[src/rtl/stuf_pkg.sv]
// Shared defaults and helpers for the stuf bit-stuffing encoder.
package stuf_pkg;

  localparam int unsigned StuffLenDefault = 5;
  localparam int unsigned DepthDefault    = 16;

  // Pointer width: one extra MSB distinguishes full from empty.
  function automatic int unsigned ptr_width(input int unsigned depth);
    return $clog2(depth) + 1;
  endfunction

  typedef enum logic [1:0] {
    ActIdle,
    ActStuff,
    ActPass
  } act_e;

endpackage

[src/rtl/stuf_fifo.sv]
// 1-bit-wide synchronous FIFO with async active-high reset; overflowing pushes are dropped.
module stuf_fifo
  import stuf_pkg::*;
#(
  parameter int unsigned DEPTH = DepthDefault
) (
  input  logic clk,
  input  logic rst,
  input  logic push_i,
  input  logic data_i,
  input  logic pop_i,
  output logic data_o,
  output logic empty_o
);

  localparam int unsigned PtrW  = ptr_width(DEPTH);
  localparam int unsigned AddrW = PtrW - 1;

  logic [PtrW-1:0]  wr_ptr_q, wr_ptr_d;
  logic [PtrW-1:0]  rd_ptr_q, rd_ptr_d;
  logic [DEPTH-1:0] mem_q, mem_d;
  logic             full;
  logic             push_ok;
  logic             pop_ok;

  assign empty_o = (wr_ptr_q == rd_ptr_q);
  assign full    = (wr_ptr_q[PtrW-1] != rd_ptr_q[PtrW-1]) &&
                   (wr_ptr_q[AddrW-1:0] == rd_ptr_q[AddrW-1:0]);
  assign pop_ok  = pop_i && !empty_o;
  // A full FIFO still takes a push when a pop frees a slot in the same cycle.
  assign push_ok = push_i && (!full || pop_ok);
  assign data_o  = mem_q[rd_ptr_q[AddrW-1:0]];

  always_comb begin
    mem_d    = mem_q;
    wr_ptr_d = wr_ptr_q;
    rd_ptr_d = rd_ptr_q;
    if (push_ok) begin
      mem_d[wr_ptr_q[AddrW-1:0]] = data_i;
      wr_ptr_d                   = wr_ptr_q + PtrW'(1);
    end
    if (pop_ok) begin
      rd_ptr_d = rd_ptr_q + PtrW'(1);
    end
  end

  always_ff @(posedge clk or posedge rst) begin
    if (rst) begin
      mem_q    <= '0;
      wr_ptr_q <= '0;
      rd_ptr_q <= '0;
    end else begin
      mem_q    <= mem_d;
      wr_ptr_q <= wr_ptr_d;
      rd_ptr_q <= rd_ptr_d;
    end
  end

endmodule

[src/rtl/stuf.sv]
// HDLC-style bit-stuffing encoder: inserts a 0 after every STUFF_LEN consecutive 1s.
// Define STUF_IDLE_CLEAR_EN to restart the run count on every idle output cycle.
module stuf
  import stuf_pkg::*;
#(
  parameter int unsigned STUFF_LEN = StuffLenDefault,
  parameter int unsigned DEPTH     = DepthDefault
) (
  input  logic clk,
  input  logic rst,
  input  logic valid_in,
  input  logic data_in,
  output logic valid_stuffed,
  output logic stuffed_data
);

  localparam int unsigned CntW = $clog2(STUFF_LEN + 1);

  logic [CntW-1:0] ones_q, ones_d;
  logic            valid_q, valid_d;
  logic            data_q, data_d;
  logic            fifo_data;
  logic            fifo_empty;
  logic            pop;
  act_e            act;

  stuf_fifo #(
    .DEPTH (DEPTH)
  ) u_fifo (
    .clk     (clk),
    .rst     (rst),
    .push_i  (valid_in),
    .data_i  (data_in),
    .pop_i   (pop),
    .data_o  (fifo_data),
    .empty_o (fifo_empty)
  );

  // A pending stuff takes priority over draining the backlog.
  always_comb begin
    act = ActIdle;
    if (ones_q == CntW'(STUFF_LEN)) begin
      act = ActStuff;
    end else if (!fifo_empty) begin
      act = ActPass;
    end
  end

  always_ff @(posedge clk or posedge rst) begin
    if (rst) begin
      ones_q  <= '0;
      valid_q <= 1'b0;
      data_q  <= 1'b0;
    end else begin
      ones_q  <= ones_d;
      valid_q <= valid_d;
      data_q  <= data_d;
    end
  end

  always_comb begin
    ones_d = ones_q;
    unique case (act)
      ActStuff: ones_d = '0;
      ActPass:  ones_d = fifo_data ? ones_q + CntW'(1) : '0;
      ActIdle: begin
`ifdef STUF_IDLE_CLEAR_EN
        ones_d = '0;
`else
        ones_d = ones_q;
`endif
      end
      default:  ones_d = ones_q;
    endcase
  end

  always_comb begin
    valid_d = 1'b0;
    data_d  = 1'b0;
    pop     = 1'b0;
    unique case (act)
      ActStuff: valid_d = 1'b1;
      ActPass: begin
        valid_d = 1'b1;
        data_d  = fifo_data;
        pop     = 1'b1;
      end
      default: begin
        valid_d = 1'b0;
        data_d  = 1'b0;
      end
    endcase
  end

  assign valid_stuffed = valid_q;
  assign stuffed_data  = data_q;

endmodule

[config.mk]
export PLATFORM = asap7
export DESIGN_NAME = stuf
export DESIGN_NICKNAME = d
export VERILOG_FILES = /design/src/rtl/stuf_pkg.sv /design/src/rtl/stuf_fifo.sv /design/src/rtl/stuf.sv
export SDC_FILE = /design/constraint.sdc
export NUM_CORES = 1
export LEC_CHECK = 0
export ABC_CLOCK_PERIOD_IN_PS = 480
export BUFFER_PORTS_ARGS = -buffer_cell BUFx2_ASAP7_75t_R
export CORE_ASPECT_RATIO = 1.2
export CORE_MARGIN = 1
export CORE_UTILIZATION = 50
export CORNER = WC
export DETAILED_ROUTE_END_ITERATION = 6
export HOLD_SLACK_MARGIN = 3.0
export PLACE_DENSITY = 0.83
export RECOVER_POWER = 50
export SLEW_MARGIN = 10
export SYNTH_ARGS = -nofsm -noshare
export SYNTH_HDL_FRONTEND = slang
export SYNTH_HIERARCHICAL = 1
export SYNTH_MINIMUM_KEEP_SIZE = 0
export SYNTH_SLANG_ARGS = --single-unit
[constraint.sdc]
# times in ps, capacitances in fF
create_clock -name clk -period 480 [get_ports clk]
set_input_delay 48 -clock clk [delete_from_list [all_inputs] [get_ports clk]]
set_output_delay 48 -clock clk [all_outputs]
set_load 2 [all_outputs]
==> impl_metrics.yaml, run 1 <==
pwr:
  p_sw_mw: 0.154
  p_leak_nw: 302
  p_clk_frac: 0.104
  combPwrFrac: 0.572
  p_seq_frac: 0.323
  internal-power_mw: 0.247
  p_per_area_nw_per_um2: 11900
  max-vdd-ir-drop_v: 0.00248
  netSwitchingFraction: 0.384
synthesis:
  yosysWarnings: 33
  ys_seq_area_frac: 0.421
  syn_avg_cell_area_um2: 0.136
  yosysUniqueCellTypes: 30
  synth_seq_cells: 31
  syn_area_um2: 27.9
  netlist_instances: 205
timing:
  tightest_slew_ps: 171
  skew_ps: 8.02
  min_period_ps: 478
  period_share: 0.996
  finalHoldViolCount: 0
  tns_ps: 0
  rsz0062_at_grt: "yes"
  maxSlewViolCount: 0
  finalSetupViolCount: 0
  slew_headroom: 0.464
  timing.fmax_mhz: 2090
worst_setup_path:
  critPathKind: "flop to flop"
  crit_required_ps: 536
  crit_path_end_kind: "flop"
  rr_worst_depth: 9
  arrival_ps: 534
  slowest_stage: "DFFASRHQNx1"
  cp-start-kind: "flop"
  reg2reg_from: "u_fifo/wr_ptr_q[4]"
  cp-startpoint: "u_fifo/wr_ptr_q[4]"
  path_cells: "XNOR2x2, AND5x2, INVx2, AND2x4, NOR2x2, AOI21x1, BUFx6f, AO21x1, AND2x2"
  path_max_fanout: 10
  max_stage_delay_ps: 102
global_route:
  gr-total-overflow: 0
  grt_pass1_wl_um: 797
  grt_max_degree: 27
  grt_pass1_vias: 1793
  grt_usage: 0.0700
routing:
  final_antenna_net_count: 0
  vias_per_cell: 6.26
  drtIter0Drc: 54
  wl_m2_um: 162
  routed-wl-m3_um: 285
  routedWlPerCell_um: 1.55
  vias: 2022
  dr_wl_m4_um: 45
  dr.pass1.iters: 4
  drc: 0
  postRouteWirelength_um: 501
placed_design:
  post-dp-hpwl_um: 369
  numPortBuffers: 5
  place_congestion: 0.507
floorplanning:
  die_x_um: 8.82
  fp-row-count: 30
  fp.dieH_um: 10.2
  floorplan.initialDensity: 0.511
  core_um2: 54.7
  io_pins: 6
  dieArea_um2: 89.9
clocking:
  cts_sinks: 31
  root_buffer: "BUFx2"
  cts_buffers: 5
  clk_latency_ps: 77
  path_clk_slew_ps: 49
  clk_path_buf_depth: 2
  cts_tree: "built"
  h-tree-depth: 2
finish:
  post-route-util: 0.615
  nets: 266
  diodes: 0
  drive_above_1_share: 0.350
  regArea_um2: 11.8
  areaGrowthSynthToFinish_pct: 20.4
  fillCellCount: 276
  multi_input_area_um2: 13.8
run_status:
  status: "complete, no violations"
job:
  maxCapViolations: 0
hold_path:
  min_path_type: "input port to asynchronous set/reset pin"
-- worst max-delay path: cells and delay by family (launching register included) --
family	cells	cell delay, ps
AO/OA/AOI/OAI	2	95
XOR/XNOR	1	63
flip-flops	1	102
AND/OR/NAND/NOR	4	127
buffers and inverters	2	68
-- area by class of cell --
class,instances,area share
multi-input combinational,129,0.412
tap,60,0.0520
sequential,31,0.350
tie,31,0.0403
clock inverter,1,0.00217
timing repair buffer,33,0.0798
inverter,31,0.0425
clock buffer,7,0.0221
-- registers in the layout (all words and copies together), names as in the netlist --
register	flops
ones_q	3
u_fifo/rd_ptr_q	5
u_fifo/wr_ptr_q	5
stuffed_data	1
u_fifo/mem_q	16
valid_stuffed	1
-- synthesized netlist by cell type --
master,number,share of area
AND2x2,13,0.041
AND3x1,8,0.025
AND4x1,5,0.018
AND5x1,3,0.013
AND5x2,1,0.010
AO21x1,9,0.028
AO21x2,1,0.0037
AOI21x1,1,0.0042
AOI221x1,1,0.0073
AOI22x1,4,0.021
BUFx2,8,0.021
BUFx3,2,0.0063
BUFx4f,2,0.0084
DFFASRHQNx1,31,0.42
INVx1,29,0.045
INVx2,2,0.0042
NAND2x1,11,0.034
NOR2x1,4,0.013
OA211x2,5,0.021
OA21x2,14,0.051
OAI21x1,5,0.021
OR2x2,3,0.0094
OR3x1,13,0.041
OR3x2,1,0.0037
OR4x1,14,0.051
OR5x1,1,0.0042
TIEHIx1,2,0.0031
XNOR2x1,4,0.025
XNOR2x2,5,0.029
XOR2x2,3,0.017
-- per-stage QoR --
stage               power, mW  std cells  setup WS (ps)  area, um2  hold slack (ps)
floorplan               0.320        234          -17.2       29.6             35.5
global placement        0.349        306         -0.234       32.0             66.9
global route            0.415        323          -5.93       33.6             29.4
CTS                     0.396        318           4.68       33.2             29.1
detailed placement      0.353        306          -2.36       32.0             67.6
finish                  0.401        323           2.01       33.6             31.9
-- path summary, 6_finish.rpt --
kind,endpoint,slack (ps)
setup / recovery,u_fifo/wr_ptr_q[1],2
hold / removal,valid_stuffed,32
setup reg to reg,u_fifo/wr_ptr_q[1],2
hold reg to reg,u_fifo/mem_q[14],84
max in group asynchronous,u_fifo/mem_q[12],372
min in group clk,u_fifo/mem_q[3],62
-- metal layers --
metal	GRT usage	up-vias	share of wire
M1	-	772	-
M2	0.142	1118	0.32
M3	0.160	123	0.57
M4	0.0176	9	0.090
M5	0.0176	0	0.014
M6	0	0	0
M7	0	-	0
-- power groups by stage --
stage               registers (mW)  logic, mW  clock network, mW
global route                 0.132      0.239             0.0444
floorplan                    0.132      0.189                  0
detailed placement           0.132      0.221                  0
CTS                          0.130      0.224             0.0424
global placement             0.131      0.218                  0
finish                       0.130      0.230             0.0419
-- kinds of logic (layout without fill, tap and decap cells) --
logic type | count (synthesis) | after routing | share of synthesized area
AND/OR/NAND/NOR | 77 | 77 | 0.263
buffers and inverters | 43 | 72 | 0.0851
other | 2 | 31 | 0.00313
AO/OA/AOI/OAI | 40 | 40 | 0.157
flip-flops | 31 | 31 | 0.421
XOR/XNOR | 12 | 12 | 0.0710
-- layout by cell type (no fill, tap or decap), drive strengths merged --
cell type / Yosys / routed
DFFASRHQN: 31 / 31
AND4: 5 / 5
NAND2: 11 / 11
OR4: 14 / 14
AO21: 10 / 10
AND2: 13 / 13
AOI22: 4 / 4
AOI21: 1 / 1
AOI221: 1 / 1
OR5: 1 / 1
OAI21: 5 / 5
AND3: 8 / 8
BUF: 12 / 40
AND5: 4 / 4
NOR2: 4 / 4
INV: 31 / 32
OR3: 14 / 14
OA211: 5 / 5
XOR2: 3 / 3
OA21: 14 / 14
OR2: 3 / 3
XNOR2: 9 / 9
TIEHI: 2 / 31
-- repair_timing --
| item | 4_1_cts | 5_1_grt |
|---|---|---|
| hold buffers | 2 | 0 |
| gates cloned | 0 | 1 |
| endpoints found under the hold margin | 5 | 0 |
| pin swaps | 6 | 3 |
| resized for setup | 2 | 4 |
| endpoints found under the setup margin | 3 | 12 |
| setup buffers | 3 | 4 |
No activity file was read; power rests on OpenSTA's default activity.
==> run 2: changes to the inputs <==
--- a/config.mk
+++ b/config.mk
@@ -7,13 +7,15 @@
 export LEC_CHECK = 0
 export ABC_CLOCK_PERIOD_IN_PS = 480
 export BUFFER_PORTS_ARGS = -buffer_cell BUFx2_ASAP7_75t_R
+export CELL_PAD_IN_SITES_DETAIL_PLACEMENT = 2
+export CELL_PAD_IN_SITES_GLOBAL_PLACEMENT = 2
 export CORE_ASPECT_RATIO = 1.2
 export CORE_MARGIN = 1
-export CORE_UTILIZATION = 50
+export CORE_UTILIZATION = 38
 export CORNER = WC
 export DETAILED_ROUTE_END_ITERATION = 6
 export HOLD_SLACK_MARGIN = 3.0
-export PLACE_DENSITY = 0.83
+export PLACE_DENSITY = 0.89
 export RECOVER_POWER = 50
 export SLEW_MARGIN = 10
 export SYNTH_ARGS = -nofsm -noshare
==> run 2 against run 1 <==
  * The flow now finishes with violations (negative setup slack)
  * Largest cell class unchanged
  * Global-route usage barely moved
  * Register-to-register slack got worse by 10 ps
  * Cell count rose by 2.5%
  * Fmax fell by 2.1%
  * Total power rose by 1.2%
  * Combinational power barely moved
  * Setup slack got worse by 10 ps
  * Core utilization fell by 14 points
  * Critical endpoint is now u_fifo/mem_q[13]
==> impl_metrics.yaml, run 2 (synthesized netlist as in run 1, its figures left out) <==
run_status:
  status: "finished, violations left"
  violations: "negative setup slack"
clocking:
  cts_sinks: 31
  h-tree-depth: 2
  cts_buffers: 5
  root_buffer: "BUFx2"
  path_clk_slew_ps: 53
  cts_tree: "built"
  clk_latency_ps: 78
  clk_path_buf_depth: 2
worst_setup_path:
  cp-start-kind: "flop"
  rr_worst_depth: 10
  max_stage_delay_ps: 104
  path_cells: "BUFx3, XNOR2x1, AND5x2, INVx2, AND2x4, NOR2x2, AO21x2, BUFx6f, OR4x1, AOI22x1"
  critPathKind: "flop to flop"
  crit_required_ps: 527
  arrival_ps: 535
  path_max_fanout: 6
  crit_path_end_kind: "flop"
  slowest_stage: "DFFASRHQNx1"
floorplanning:
  io_pins: 6
  die_x_um: 9.83
  fp.dieH_um: 11.4
  core_um2: 71.4
  fp-row-count: 34
  dieArea_um2: 112
  floorplan.initialDensity: 0.391
finish:
  regMostFlops: "u_fifo/mem_q"
  nets: 266
  reg_top3: "u_fifo/mem_q: 16 flops, u_fifo/rd_ptr_q: 5 flops, u_fifo/wr_ptr_q: 5 flops"
  layout_common_cells: "DFFASRHQNx1 (31), TIEHIx1 (31), BUFx2 (30)"
  areaGrowthSynthToFinish_pct: 21.2
  final_cells: 331
  diodes: 0
  largest_reg_flops: 16
  drive_above_1_share: 0.350
timing:
  tightest_slew_ps: 184
  finalSetupViolCount: 5
  period_share: 1.02
  setup_ws_ps: -8.03
  finalHoldViolCount: 0
  timing.fmax_mhz: 2050
  skew_ps: 8.67
  maxSlewViolCount: 0
  rsz0062_at_grt: "yes"
  fin_hold_ws_ps: 26.7
  tns_ps: -22.6
  min_period_ps: 488
  slew_headroom: 0.426
routing:
  vias_per_cell: 6.18
  wl_m2_um: 241
  final_antenna_net_count: 0
  drtIter0Drc: 39
  vias: 2044
  dr_wl_m4_um: 26
  postRouteWirelength_um: 621
  dr.pass1.iters: 2
  drc: 0
  routed-wl-m3_um: 337
  routedWlPerCell_um: 1.88
  dr.max_layer_used: "M5"
global_route:
  grt_usage: 0.0705
  grt_pass1_wl_um: 975
  gr-total-overflow: 0
  grt_pass1_vias: 1970
  grt_max_degree: 27
hold_path:
  min_path_type: "input port to asynchronous set/reset pin"
pwr:
  p_leak_nw: 302
  p_per_area_nw_per_um2: 12000
  max-vdd-ir-drop_v: 0.00288
job:
  maxCapViolations: 0
placed_design:
  place_ws_ps: -15.1
  placed_cells: 315
  post-dp-hpwl_um: 461
  numPortBuffers: 5
  place_congestion: 0.539
==> run 2: worst paths after layout <==
| check | startpoint | end | slack, ps |
|---|---|---|---|
| worst max-delay path | u_fifo/rd_ptr_q[1] | u_fifo/mem_q[13] | -8 |
| worst min-delay path | rst | valid_stuffed | 27 |
| worst max register to register | u_fifo/rd_ptr_q[1] | u_fifo/mem_q[13] | -8 |
| worst min register to register | u_fifo/mem_q[15] | u_fifo/mem_q[15] | 87 |
| max in group asynchronous | rst | u_fifo/mem_q[4] | 367 |
| min in group clk | data_in | u_fifo/mem_q[12] | 59 |
==> run 2: cell type report <==
cell class / count / area (um2)
clock buffers: 7 / 0.744
clock inverters: 1 / 0.0729
fillers: 486 / 37.5
inverters: 31 / 1.43
multi-input cells: 129 / 13.8
flip-flops and latches: 31 / 11.8
well taps: 68 / 1.98
tie cells: 31 / 1.36
repair buffers: 33 / 2.70
==> run 2: stage by stage <==
stage          power, mW   util  instance area [um2]
6_report           0.406  0.474                 33.9
5_1_grt            0.421  0.474                 33.9
4_1_cts            0.406  0.472                 33.7
3_5_place_dp       0.358  0.453                 32.3
3_3_place_gp       0.353  0.453                 32.3
2_1_floorplan      0.320      -                 29.6
==> run 2: what timing repair did <==
item	in CTS	in global routing
gates cloned	0	0
hold endpoints to repair	5	0
pin swaps	2	4
setup buffers	4	2
hold buffers	2	0
endpoints found under the setup margin	3	17
resized for setup	2	1
==> run 2: critical path: cells and delay by family (launching register included) <==
kind / cells / cell delay, ps
XOR/XNOR: 1 / 33
AO/OA/AOI/OAI: 2 / 79
flip-flops: 1 / 104
buffers and inverters: 3 / 90
AND/OR/NAND/NOR: 4 / 148
==> run 2: layer usage <==
| layer | track usage | up-vias |
|---|---|---|
| M7 | 0 | - |
| M1 | - | 772 |
| M6 | 0 | 0 |
| M2 | 0.141 | 1195 |
| M4 | 0.0122 | 9 |
| M3 | 0.163 | 68 |
| M5 | 0.0236 | 0 |
==> run 2: report_power, final <==
group,total (mW),internal [mW],switching (mW),leakage [nW]
logic,0.233,0.118,0.115,210
registers,0.130,0.107,0.0225,79.0
clock network,0.0433,0.0213,0.0220,13.3
